===== config.mk =====
export PLATFORM = asap7
export DESIGN_NAME = spec_bank_scheduler
export DESIGN_NICKNAME = d
export VERILOG_FILES = /design/src/rtl/spec_sched_pkg.sv /design/src/rtl/spec_bank_scheduler_result_majority3.sv /design/src/rtl/spec_bank_scheduler.sv
export SDC_FILE = /design/constraint.sdc
export NUM_CORES = 1
export LEC_CHECK = 0
export BUFFER_PORTS_ARGS = -buffer_cell BUFx2_ASAP7_75t_R
export CAP_MARGIN = 10
export CORE_ASPECT_RATIO = 0.5
export CORE_UTILIZATION = 40
export CORNER = TC
export CTS_CLUSTER_SIZE = 8
export DETAILED_ROUTE_END_ITERATION = 10
export PLACE_DENSITY_LB_ADDON = 0.08
export SLEW_MARGIN = 20
export SYNTH_ARGS = -nofsm -noshare
export SYNTH_HDL_FRONTEND = slang
export SYNTH_SLANG_ARGS = --single-unit

===== constraint.sdc =====
# times in ps, capacitances in fF
create_clock -name clk_25 -period 590 [get_ports clk_25]
set_input_delay 29.5 -clock clk_25 [delete_from_list [all_inputs] [get_ports clk_25]]
set_output_delay 29.5 -clock clk_25 [all_outputs]
set_load 10 [all_outputs]

===== src/rtl/spec_sched_pkg.sv =====
// Shared definitions for the spectrogram ping-pong bank scheduler.
// Holds the frame/data width defaults, the bank address width derivation,
// the reader state encoding and the bank encoding constants.
package spec_sched_pkg;

   localparam int unsigned FRAME_LEN_DEF = 1024;
   localparam int unsigned DATA_W_DEF    = 16;

   // Address width for a bank of frame_len words; never narrower than one bit.
   function automatic int unsigned addr_w_of(input int unsigned frame_len);
      return (frame_len > 1) ? $clog2(frame_len) : 1;
   endfunction

   localparam int unsigned ADDR_W_DEF = addr_w_of(FRAME_LEN_DEF);

   typedef enum logic {
      R_IDLE = 1'b0,
      R_BUSY = 1'b1
   } rd_state_e;

   localparam logic BANK_A = 1'b0;
   localparam logic BANK_B = 1'b1;

endpackage


===== src/rtl/spec_bank_scheduler_result_majority3.sv =====
// result_majority3: 3-deep history of classifier decisions and their majority.
// Ports:
//   clk_25   - system clock
//   RST_N    - asynchronous active-low reset, history clears to 000
//   shift_en - shift bit_in into the history this cycle
//   bit_in   - newest decision
//   stable   - majority of the three most recent decisions
module result_majority3
   import spec_sched_pkg::*;
(
   input  logic clk_25,
   input  logic RST_N,
   input  logic shift_en,
   input  logic bit_in,
   output logic stable
);

   logic [2:0] hist_q, hist_d;

   always_comb begin
      hist_d = hist_q;
      if (shift_en) begin
         hist_d = {hist_q[1:0], bit_in};
      end
   end

   always_ff @(posedge clk_25 or negedge RST_N) begin
      if (!RST_N) begin
         hist_q <= 3'b000;
      end else begin
         hist_q <= hist_d;
      end
   end

   assign stable = (hist_q[0] & hist_q[1]) | (hist_q[0] & hist_q[2]) | (hist_q[1] & hist_q[2]);

endmodule


===== src/rtl/spec_bank_scheduler.sv =====
// spec_bank_scheduler: ping-pong bank scheduler between the log10 spectrogram
// producer and the classifier. Words are written into bank wb while the
// classifier reads bank rb; a pass starts on the oldest complete frame and a
// bank is only released for writing once its pass reports net_done.
// Ports:
//   clk_25, RST_N         - clock, asynchronous active-low reset
//   in_valid/in_data      - producer word; in_ready accepts it
//   wr_en/wr_bank/
//   wr_addr/wr_data       - registered write port to the external bank RAMs
//   frame_start/frame_bank- start pulse and bank the classifier reads
//   net_done/net_result   - classifier completion and decision
//   result_valid/
//   result_out            - latched decision and its one-cycle strobe
//   result_stable         - majority of the last three decisions
//   stall_cnt             - saturating count of back-pressured cycles
module spec_bank_scheduler
   import spec_sched_pkg::*;
#(
   parameter int unsigned FRAME_LEN = FRAME_LEN_DEF,
   parameter int unsigned DATA_W    = DATA_W_DEF,
   parameter int unsigned ADDR_W    = addr_w_of(FRAME_LEN)
) (
   input  logic              clk_25,
   input  logic              RST_N,
   input  logic              in_valid,
   input  logic [DATA_W-1:0] in_data,
   output logic              in_ready,
   output logic              wr_en,
   output logic              wr_bank,
   output logic [ADDR_W-1:0] wr_addr,
   output logic [DATA_W-1:0] wr_data,
   output logic              frame_start,
   output logic              frame_bank,
   input  logic              net_done,
   input  logic              net_result,
   output logic              result_valid,
   output logic              result_out,
   output logic              result_stable,
   output logic [15:0]       stall_cnt
);

   logic [1:0]        full_q, full_d;
   logic              wb_q, wb_d;
   logic              rb_q, rb_d;
   logic [ADDR_W-1:0] wa_q, wa_d;
   rd_state_e         rstate_q, rstate_d;
   // Registered so it reads 0 while RST_N is low.
   logic              in_ready_q, in_ready_d;
   logic              wr_en_q, wr_en_d;
   logic              wr_bank_q, wr_bank_d;
   logic [ADDR_W-1:0] wr_addr_q, wr_addr_d;
   logic [DATA_W-1:0] wr_data_q, wr_data_d;
   logic              frame_start_q, frame_start_d;
   logic              frame_bank_q, frame_bank_d;
   logic              result_valid_q, result_valid_d;
   logic              result_out_q, result_out_d;
   logic [15:0]       stall_cnt_q, stall_cnt_d;
   logic              accept, last_word, done_acc;

   always_comb begin
      full_d         = full_q;
      wb_d           = wb_q;
      rb_d           = rb_q;
      wa_d           = wa_q;
      rstate_d       = rstate_q;
      wr_en_d        = 1'b0;
      wr_bank_d      = wr_bank_q;
      wr_addr_d      = wr_addr_q;
      wr_data_d      = wr_data_q;
      frame_start_d  = 1'b0;
      frame_bank_d   = frame_bank_q;
      result_valid_d = 1'b0;
      result_out_d   = result_out_q;
      stall_cnt_d    = stall_cnt_q;
      done_acc       = 1'b0;

      accept    = in_valid & in_ready_q;
      last_word = (wa_q == ADDR_W'(FRAME_LEN - 1));

      // Writer side.
      if (accept) begin
         wr_en_d   = 1'b1;
         wr_bank_d = wb_q;
         wr_addr_d = wa_q;
         wr_data_d = in_data;
         if (last_word) begin
            full_d[wb_q] = 1'b1;
            wb_d         = (wb_q == BANK_A) ? BANK_B : BANK_A;
            wa_d         = '0;
         end else begin
            wa_d = wa_q + 1'b1;
         end
      end

      // Reader side. The writer can never be completing bank rb while it is
      // full, so clearing full[rb] here never collides with the set above.
      case (rstate_q)
         R_IDLE: begin
            if (full_q[rb_q]) begin
               frame_start_d = 1'b1;
               frame_bank_d  = rb_q;
               rstate_d      = R_BUSY;
            end
         end
         R_BUSY: begin
            if (net_done) begin
               done_acc       = 1'b1;
               full_d[rb_q]   = 1'b0;
               rb_d           = (rb_q == BANK_A) ? BANK_B : BANK_A;
               result_out_d   = net_result;
               result_valid_d = 1'b1;
               rstate_d       = R_IDLE;
            end
         end
         default: rstate_d = R_IDLE;
      endcase

      if (in_valid && !in_ready_q && (stall_cnt_q != 16'hFFFF)) begin
         stall_cnt_d = stall_cnt_q + 16'd1;
      end

      in_ready_d = ~full_d[wb_d];
   end

   always_ff @(posedge clk_25 or negedge RST_N) begin
      if (!RST_N) begin
         full_q         <= 2'b00;
         wb_q           <= BANK_A;
         rb_q           <= BANK_A;
         wa_q           <= '0;
         rstate_q       <= R_IDLE;
         in_ready_q     <= 1'b0;
         wr_en_q        <= 1'b0;
         wr_bank_q      <= BANK_A;
         wr_addr_q      <= '0;
         wr_data_q      <= '0;
         frame_start_q  <= 1'b0;
         frame_bank_q   <= BANK_A;
         result_valid_q <= 1'b0;
         result_out_q   <= 1'b0;
         stall_cnt_q    <= 16'd0;
      end else begin
         full_q         <= full_d;
         wb_q           <= wb_d;
         rb_q           <= rb_d;
         wa_q           <= wa_d;
         rstate_q       <= rstate_d;
         in_ready_q     <= in_ready_d;
         wr_en_q        <= wr_en_d;
         wr_bank_q      <= wr_bank_d;
         wr_addr_q      <= wr_addr_d;
         wr_data_q      <= wr_data_d;
         frame_start_q  <= frame_start_d;
         frame_bank_q   <= frame_bank_d;
         result_valid_q <= result_valid_d;
         result_out_q   <= result_out_d;
         stall_cnt_q    <= stall_cnt_d;
      end
   end

   result_majority3 u_majority (
      .clk_25   (clk_25),
      .RST_N    (RST_N),
      .shift_en (done_acc),
      .bit_in   (net_result),
      .stable   (result_stable)
   );

   assign in_ready     = in_ready_q;
   assign wr_en        = wr_en_q;
   assign wr_bank      = wr_bank_q;
   assign wr_addr      = wr_addr_q;
   assign wr_data      = wr_data_q;
   assign frame_start  = frame_start_q;
   assign frame_bank   = frame_bank_q;
   assign result_valid = result_valid_q;
   assign result_out   = result_out_q;
   assign stall_cnt    = stall_cnt_q;

endmodule


[Word level (Yosys, flattened, before mapping)]
Cells that the tools add are included.
Storage, ports and cells
  word-level logic and storage cells: 67
  register bits: 67
  output and inout port bits: 50
Cells by class
  bitwise operators: 11
  $lt $le $gt $ge: 5
  muxes and demuxes: 24
  $add $sub $neg: 2
  eq/ne operators: 2
  reduce and logical (&&, ||, !) cells: 7
Operators by type and width (number)
  adder 16 x 1 -> 16 bit, second input constant: 1
  2-to-1 mux 1 bit: 16
  inequality test 16 bit, second input constant: 1
  adder 10 x 1 -> 10 bit, second input constant: 1
  == test 10 bit, second input constant: 1
  2-to-1 mux 10 bit: 1
  2-to-1 mux 2 bit: 4
  < comparator 1 x 2 -> 1 bit, second input constant: 3
  bitwise AND 1 bit: 4
  logical AND 1 bit: 4
  AND reduction 2 bit: 2
  bitwise AND 2 bit: 1
  demux 1 bit (select 1 bit): 2
  >= comparator 1 bit, second input constant: 2
  NOT 1 bit: 2
  NOT 2 bit: 1
  OR 1 bit: 2
  OR 2 bit: 1
  case mux 1 bit (2 select lines): 1
  zero test 1 bit: 1

[Longest topological paths before layout]
Gate-level depths: netlist (run 1).
  word-level depth: 13
  mapped depth: 7
  mapped depth without buffers: 5

[Modules after synthesis]
From an unflattened synthesis (run 1), not the netlist that was laid out.
Second synthesis, totals
  cells, all modules: 289
  area, all modules: 44.279 µm²
Modules (own cells, without submodules)
  spec_bank_scheduler: cells each 275, seq. area each 24.261 µm², area an instance 42.253 µm², instances 1
  result_majority3: cells each 14, seq. area each 1.137 µm², area an instance 2.027 µm², instances 1

[Least setup slack after synthesis (run 1)]
Ideal clock, no wire load.
  path type: reg2reg
  from: reg stall_cnt_q[1], in the netlist stall_cnt[1]
  to: reg stall_cnt_q[12], in the netlist stall_cnt[12]
  cell stages (with the launch flop): 6
  clock period less this slack: 312.1 ps
  arrival time: 285.9 ps
  path buffers: 0
  slack: 277.9 ps
  cell sequence: DFFASRHQNx1 > OR5x1 > OR4x1 > OR5x1 > OR2x2 > XNOR2x1
On the way
  cells in the longest elaborated chain, start to end: 2
  elaborated cells between the ends (all ways): 3
  those cells by class: add/sub: 1; eq/ne: 1; reduce/logical: 1
RTL lines
  start: declaration: RTL line spec_bank_scheduler.sv:57  | logic [15:0] stall_cnt_q, stall_cnt_d;
  start signal: assignment: RTL line spec_bank_scheduler.sv:157  | stall_cnt_q <= stall_cnt_d;
  branches (longest 2 deep; another with adder 16 x 1 -> 16 bit)
Several ways; the timed one is not identified.
A chain may end at the register's enable or synchronous reset.

[Worst setup path in the final report (run 1)]
  from: reg in_ready_q, in the netlist in_ready
  to: reg wr_addr_q[3], in the netlist wr_addr[3]
On the way
  cells in the longest elaborated chain, start to end: 1
RTL lines
  start: declaration: RTL line spec_bank_scheduler.sv:48  | logic in_ready_q, in_ready_d;
  start signal: assignment: RTL line spec_bank_scheduler.sv:148  | in_ready_q <= in_ready_d;
  bitwise AND 1 bit: RTL line spec_bank_scheduler.sv:77  | accept = in_valid & in_ready_q;
  end signal: assignment: RTL line spec_bank_scheduler.sv:151  | wr_addr_q <= wr_addr_d;
  end: declaration: RTL line spec_bank_scheduler.sv:51  | logic [ADDR_W-1:0] wr_addr_q, wr_addr_d;
No other way between the ends.

==> key figures, run 1 <==
Worst setup path
  – CP max FO: 24
  – FF-to-FF setup slack: 176 ps
  – WP data required: 633 ps
  – Reg2reg start: in_ready
  – Worst Path Arrival: 458 ps
  – Kind of critical path: reg2reg
  – Critical Path Max Stage Delay: 106 ps
  – Setup crit end: wr_addr[3]
  – CP Launch Point: in_ready
  – Crit. End Element: register
  – Slowest-stage cell, CP: INVx1
  – Cell chain of the critical path: INVx1 > NAND2x1 > INVx1 > NAND2x1 > OA21x2
  – CP Launch Type: register
  – Critical path depth: 5
  – Cell family contributing the most delay on the critical path: buffers and inverters
  – Worst path bufs/invs: 2
  – Worst r2r dst: wr_addr[3]
  – Worst reg2reg path depth: 5

Floorplanning
  – Core box area: 103 um2
  – Chip Height: 9.36 um
  – Cell Rows: 26
  – Die W: 16.7 um
  – Starting density of the core: 0.421
  – Die area: 157 um2
  – IO Count: 71

Routing
  – WL M2: 299 um
  – Drt total wl: 787 um
  – DR WL M4: 62 um
  – Vias per cell: 6.03
  – Drc violations: 0
  – DR pass1 iterations: 5
  – Vias: 2975
  – DR WL/cell: 1.60 um
  – Iteration-0 DRC Markers: 49
  – Routed Antenna Nets: 0
  – DR WL M3: 378 um

Power and ir drop
  – Leak Pwr: 36.5 nW
  – Total power: 0.522 mW
  – PwrDens: 9430 nW/um2
  – VDD IR max: 2790 uV

Hold path
  – Hold Crit Class: in2async

Clock network
  – CTS Buffer Depth: 2
  – Reg clk slew, reported paths: 21 ps
  – Post-CTS sizing: 0
  – Postcts setup bufs: 0
  – Total CTS buffers: 9
  – # clock sinks: 66
  – CTS tree: built
  – Root Buffer: BUFx4
  – H-tree levels: 3
  – Worst skew pair latency: 62 ps

Timing
  – Final TNS setup: 0 ps
  – Period Utilization, post-route: 0.702
  – RSZ-0062 raised after global routing: false
  – Final Skew: 3.81 ps
  – Pins over their slew limit: 0
  – Endpoints failing setup: 0
  – Min Tclk post-route: 414 ps
  – Max Freq: 2.41 GHz
  – Least-Margin Pin Slew: 211 ps
  – Hold Vio Cnt, Final: 0
  – Slew HR: 0.340

Logic synthesis
  – Post-Syn Area: 43.4 um2
  – Cells after synthesis: 280
  – Yosys warns: 1
  – Post-synth cell types: 22
  – Seq/Total Area, Yosys: 0.577
  – Average cell area after synthesis: 0.155 um2
  – Synth Register Bits: 66

Cells and area
  – Layout fillers: 563
  – # diodes: 0
  – Area of the multi-input gates: 15.0 um2
  – Layout cell share with drive strength beyond 1: 0.342
  – Count of nets after finishing: 457
  – FF+latch area: 25.0 um2
  – P&R area growth vs syn: 27.6%

Run
  – Max capacitance violation total: 0

GRT
  – Total gr overflow: 0
  – Largest net degree at the start of global routing: 67
  – GRT Total Usage: 0.0646
  – First-pass GRT wire length: 1300 um
  – Vias in the first global route: 2891

Placed design
  – DP HPWL: 575 um
  – Port Buffers: 70
  – Placer's final routability congestion estimate: 0.540

Outcome
  – Status: completed
where the power goes:
group,total (mW),switching (mW),internal (mW)
logic,0.222,0.144,0.0782
clock network,0.0958,0.0446,0.0512
registers,0.204,0.0344,0.169
layout by cell type, fill, tap and decap left out, types with 6 or more instances in the layout:
cell type / instances
OA21x2: 19
OAI21x1: 6
OR4x1: 11
BUFx2: 91
DFFASRHQNx1: 66
XOR2x2: 6
OR3x1: 12
XNOR2x2: 11
NAND2x1: 16
AO21x1: 20
AND2x2: 6
AND3x1: 16
TIEHIx1: 66
INVx1: 60
BUFx4: 9
worst min path at each step:
stage                                 endpoint  slack [ps]  cells past startpoint
after floorplan                     frame_bank           8                      0
after global placement    u_majority.hist_q[0]          54                      2
after detailed placement  u_majority.hist_q[0]          54                      2
after CTS                           wr_data[2]         0.2                      3
after global routing               wr_data[11]          10                      3
final                             stall_cnt[4]          10                      2
routing by layer:
metal | GRT usage | vias to the layer above | part of all wire
M7 | 0 | - | 0
M6 | 0 | 0 | 0
M5 | 0.0301 | 0 | 0.060
M4 | 0.0300 | 59 | 0.079
M3 | 0.124 | 148 | 0.48
M1 | - | 1135 | -
M2 | 0.134 | 1633 | 0.38
sequential cells by signal (all words and copies together) (netlist names):
name               cells
frame_start            1
u_majority.hist_q      3
in_ready               1
wr_en                  1
rstate_q               1
wb_q                   1
wr_addr               10
result_valid           1
frame_bank             1
wr_data               16
rb_q                   1
full_q                 2
wa_q                  10
stall_cnt             16
wr_bank                1
Yosys cell counts:
cell type / instances / area [um2]
AND2x2: 6 / 0.525
AND3x1: 16 / 1.40
AO21x1: 20 / 1.75
AO221x1: 1 / 0.146
AOI21x1: 4 / 0.467
BUFx2: 9 / 0.656
DFFASRHQNx1: 66 / 25.0
INVx1: 60 / 2.62
MAJx2: 1 / 0.131
NAND2x1: 16 / 1.40
NOR2x1: 5 / 0.437
OA211x2: 1 / 0.117
OA21x2: 19 / 1.94
OAI21x1: 6 / 0.700
OR2x2: 2 / 0.175
OR3x1: 12 / 1.05
OR4x1: 11 / 1.12
OR5x1: 5 / 0.583
TIEHIx1: 1 / 0.0437
XNOR2x1: 2 / 0.350
XNOR2x2: 11 / 1.76
XOR2x2: 6 / 0.962
layout make-up:
class                           instances  area share
Clock buffer                           15      0.0306
Clock inverter                          1     0.00132
Inverter                               60      0.0474
Multi-Input combinational cell        144       0.271
Sequential cell                        66       0.452
Tap cell                               52      0.0274
Tie cell                               66      0.0522
Timing Repair Buffer                   89       0.118
per-stage QoR:
stage | area, um2 | setup slack, ps | utilization | hold slack [ps] | cells
2_1_floorplan | 46.2 | 278 | - | 8.34 | 345
3_3_place_gp | 52.3 | 187 | 0.507 | 54.1 | 459
3_5_place_dp | 52.3 | 178 | 0.507 | 54.4 | 459
4_1_cts | 55.0 | 177 | 0.534 | 0.170 | 489
5_1_grt | 55.3 | 153 | 0.537 | 9.90 | 493
6_report | 55.3 | 176 | 0.537 | 10.2 | 493
timing repair:
| item | in CTS | in global routing |
|---|---|---|
| endpoints found under the hold margin | 14 | 4 |
| hold buffers | 14 | 4 |
| endpoints found under the setup margin | 0 | 0 |
kinds of logic after synthesis:
logic type	Yosys count	share of synthesized area
XOR/XNOR	19	0.0709
buffers and inverters	69	0.0757
flip-flops	66	0.577
AO/OA/AOI/OAI	51	0.118
adder cells (fa/ha/maj)	1	0.00303
AND/OR/NAND/NOR	73	0.154
other	1	0.00101
No activity file was read; power rests on OpenSTA's default activity.
==> run 2, diff against run 1 <==
- ABC_AREA: unset -> 1
- clock period: 590 -> 380 ps (I/O delays scaled with it)
==> key figures, run 2 <==
Outcome
  – Status: completed (unchanged)

Timing
  – Final WS setup: 80.4 ps (was 176 ps)
  – Pins over their slew limit: 0 (unchanged)
  – Max Freq: 3.34 GHz (was 2.41 GHz)
  – Least-Margin Pin Slew: 138 ps (was 211 ps)
  – Period Utilization, post-route: 0.788 (was 0.702)
  – Final TNS setup: 0 ps (unchanged)
  – Final Skew: 3.97 ps (was 3.81 ps)
  – Hold Vio Cnt, Final: 0 (unchanged)
  – Min Tclk post-route: 300 ps (was 414 ps)
  – RSZ-0062 raised after global routing: false (unchanged)
  – Slew HR: 0.570 (was 0.340)
  – Endpoints failing setup: 0 (unchanged)

GRT
  – First-pass GRT wire length: 1430 um (was 1300 um)
  – M2 Usage GRT: 0.134 (about the same)
  – M4 usage: 0.0313 (was 0.0300)
  – Grt M3 use: 0.126 (was 0.124)
  – GRT Total Usage: 0.0646 (about the same)
  – Grt peak-use layer: M2 (unchanged)
  – Total gr overflow: 0 (unchanged)
  – Vias in the first global route: 3153 (was 2891)
  – Largest net degree at the start of global routing: 47 (was 67)

Cells and area
  – # diodes: 0 (unchanged)
  – Count of nets after finishing: 512 (was 457)
  – Most frequent cells in the layout: BUFx2 (95), INVx1 (69), DFFASRHQNx1 (66), TIEHIx1 (66), NOR2x1 (43) (was BUFx2 (91), DFFASRHQNx1 (66), TIEHIx1 (66), INVx1 (60), AO21x1 (20))
  – Commonest non-fill, non-tap cell in the layout: BUFx2 (unchanged)
  – P&R area growth vs syn: 25.7% (was 27.6%)
  – FF+latch area: 25.0 um2 (unchanged)
  – Layout cell share with drive strength beyond 1: 0.298 (was 0.342)
  – Layout fillers: 629 (was 563)
  – Area of the multi-input gates: 18.8 um2 (was 15.0 um2)

Worst setup path
  – Worst reg2reg path depth: 8 (was 5)
  – CP max FO: 18 (was 24)
  – Worst r2r dst: in_ready (was wr_addr[3])
  – Kind of critical path: reg2reg (unchanged)
  – CP Launch Type: register (unchanged)
  – Reg2reg start: in_ready (unchanged)
  – WP data required: 427 ps (was 633 ps)
  – Crit. End Element: register (unchanged)
  – Worst Path Arrival: 347 ps (was 458 ps)
  – FF-to-FF setup slack: 80 ps (was 176 ps)

Run
  – Max capacitance violation total: 0 (unchanged)

Clock network
  – Worst skew pair latency: 63 ps (was 62 ps)
  – CTS Buffer Depth: 2 (unchanged)
  – Root Buffer: BUFx4 (unchanged)
  – Postcts setup bufs: 0 (unchanged)
  – # clock sinks: 66 (unchanged)
  – Post-CTS sizing: 0 (unchanged)
  – Total CTS buffers: 9 (unchanged)
  – CTS tree: built (unchanged)
  – H-tree levels: 3 (unchanged)
  – Reg clk slew, reported paths: 23 ps (was 21 ps)

Hold path
  – Hold Crit Class: in2reg (was in2async)
  – Worst Hold Endpoint: wr_data[15]
  – Worst hold path cell count: 4
  – Hold Path Origin: in_data[15]

Floorplanning
  – Cell Rows: 28 (was 26)
  – Core box area: 117 um2 (was 103 um2)
  – Starting density of the core: 0.411 (was 0.421)
  – Die area: 170 um2 (was 157 um2)
  – IO Count: 71 (unchanged)
  – Chip Height: 9.74 um (was 9.36 um)
  – Die W: 17.5 um (was 16.7 um)

Logic synthesis
  – Ys flop type: DFFASRHQNx1 (unchanged)
  – Top cell type's share of synthesized area: 0.522 (was 0.577)
  – Synth area leaders: DFFASRHQNx1 (52%), NOR2x1 (7.8%), INVx1 (6.3%), AO21x1 (6.2%), XOR2x2 (5.3%) (was DFFASRHQNx1 (58%), INVx1 (6.1%), OA21x2 (4.5%), XNOR2x2 (4.1%), AO21x1 (4.0%))
  – Seq/Total Area, Yosys: 0.522 (was 0.577)
  – Count leader, synth: INVx1 (was DFFASRHQNx1)
  – Asr flop ratio synth: 1.00 (unchanged)
  – Most instantiated cells after synthesis: INVx1 (69), DFFASRHQNx1 (66), NOR2x1 (43) (was DFFASRHQNx1 (66), INVx1 (60), AO21x1 (20))
  – Average cell area after synthesis: 0.147 um2 (was 0.155 um2)
  – Yosys warns: 1 (unchanged)
  – Post-synth cell types: 28 (was 22)
  – Largest area contributor in the netlist: DFFASRHQNx1 (unchanged)
  – Synth Register Bits: 66 (unchanged)
  – Cells after synthesis: 327 (was 280)
  – Post-Syn Area: 48.0 um2 (was 43.4 um2)

Routing
  – DR WL/cell: 1.53 um (was 1.60 um)
  – Iteration-0 DRC Markers: 29 (was 49)
  – Drc violations: 0 (unchanged)
  – Vias per cell: 5.77 (was 6.03)
  – Drt total wl: 847 um (was 787 um)
  – Vias: 3186 (was 2975)
  – DR pass1 iterations: 3 (was 5)
  – Routed Antenna Nets: 0 (unchanged)

Power and ir drop
  – PwrDens: 12300 nW/um2 (was 9430 nW/um2)
  – VDD IR max: 3090 uV (was 2790 uV)
  – Leak Pwr: 41.2 nW (was 36.5 nW)

Placed design
  – Port Buffers: 70 (unchanged)
  – Pre-CTS setup slack: 78.6 ps (was 178 ps)
  – Placer's final routability congestion estimate: 0.530 (was 0.540)
  – DP HPWL: 642 um (was 575 um)
run 2: changes by cell type in the layout (fill, tap and decap cells not counted), moves of 11 or more:
cell	change
XNOR2x2	-11
NOR2x1	+38
AO21x1	+14
OA21x2	-16
OR4x1	-11
OR3x1	-12
run 2: cell families (layout without fill, tap and decap cells):
| family | Yosys count | in the layout | share of synthesized area |
|---|---|---|---|
| and+or+nand+nor | 99 | 99 | 0.202 |
| buffers and inverters | 82 | 186 | 0.0857 |
| DFF | 66 | 66 | 0.522 |
| AOI/OAI and AO/OA | 61 | 61 | 0.130 |
| xor gates and xnor gates | 17 | 17 | 0.0571 |
| adders and majority gates | 1 | 1 | 0.00274 |
| other | 1 | 66 | 0.000912 |
run 2: layout make-up:
type                            instances  area share
Sequential cell                        66       0.415
Multi-Input combinational cell        178       0.312
Timing Repair Buffer                   97       0.118
Inverter                               73      0.0556
Tie cell                               66      0.0479
Tap cell                               56      0.0271
Clock buffer                           10      0.0164
Clock inverter                          6     0.00846
run 2: worst max-delay path by stage:
stage               slack (ps)            to           from
floorplan                  112  stall_cnt[0]  stall_cnt[12]
global placement            86      in_ready       in_ready
detailed placement          79      in_ready       in_ready
CTS                         79      in_ready       in_ready
global route                66      in_ready       in_ready
finish                      80      in_ready       in_ready
run 2: report_power, final:
group          switching (mW)  internal [mW]
Combinational           0.214          0.111
Clock                  0.0785         0.0527
Sequential             0.0461          0.239
Total                   0.338          0.402
run 2: layer usage:
metal | wire length [um] | vias to the layer above
M3 | 417 | 136
M7 | 0 | -
M4 | 60 | 61
M2 | 321 | 1735
M5 | 47 | 0
M6 | 0 | 0
M1 | - | 1254
run 2: stage by stage:
stage	power (mW)	utilization	cell area, um2	std cells	hold slack (ps)
floorplan	0.554	-	50.8	392	-2.16
detailed placement	0.613	0.489	57.1	512	35.6
global route	0.768	0.516	60.3	552	1.05
CTS	0.748	0.516	60.2	551	2.72
finish	0.741	0.516	60.3	552	4.95
global placement	0.611	0.489	57.1	512	34.9
run 2: worst max-delay path: stages, from the launching register on:
cell	delay, ps
DFFASRHQNx1	73
INVx2	38
NAND2x1	37
BUFx3	45
NOR2x1	20
AND2x2	30
AOI21x1	15
OAI21x1	13
NAND2x1	12
run 2: what timing repair did:
| action | 4_1_cts | 5_1_grt |
|---|---|---|
| hold buffers | 23 | 1 |
| endpoints found under the hold margin | 39 | 1 |
| setup endpoints to repair | 0 | 0 |
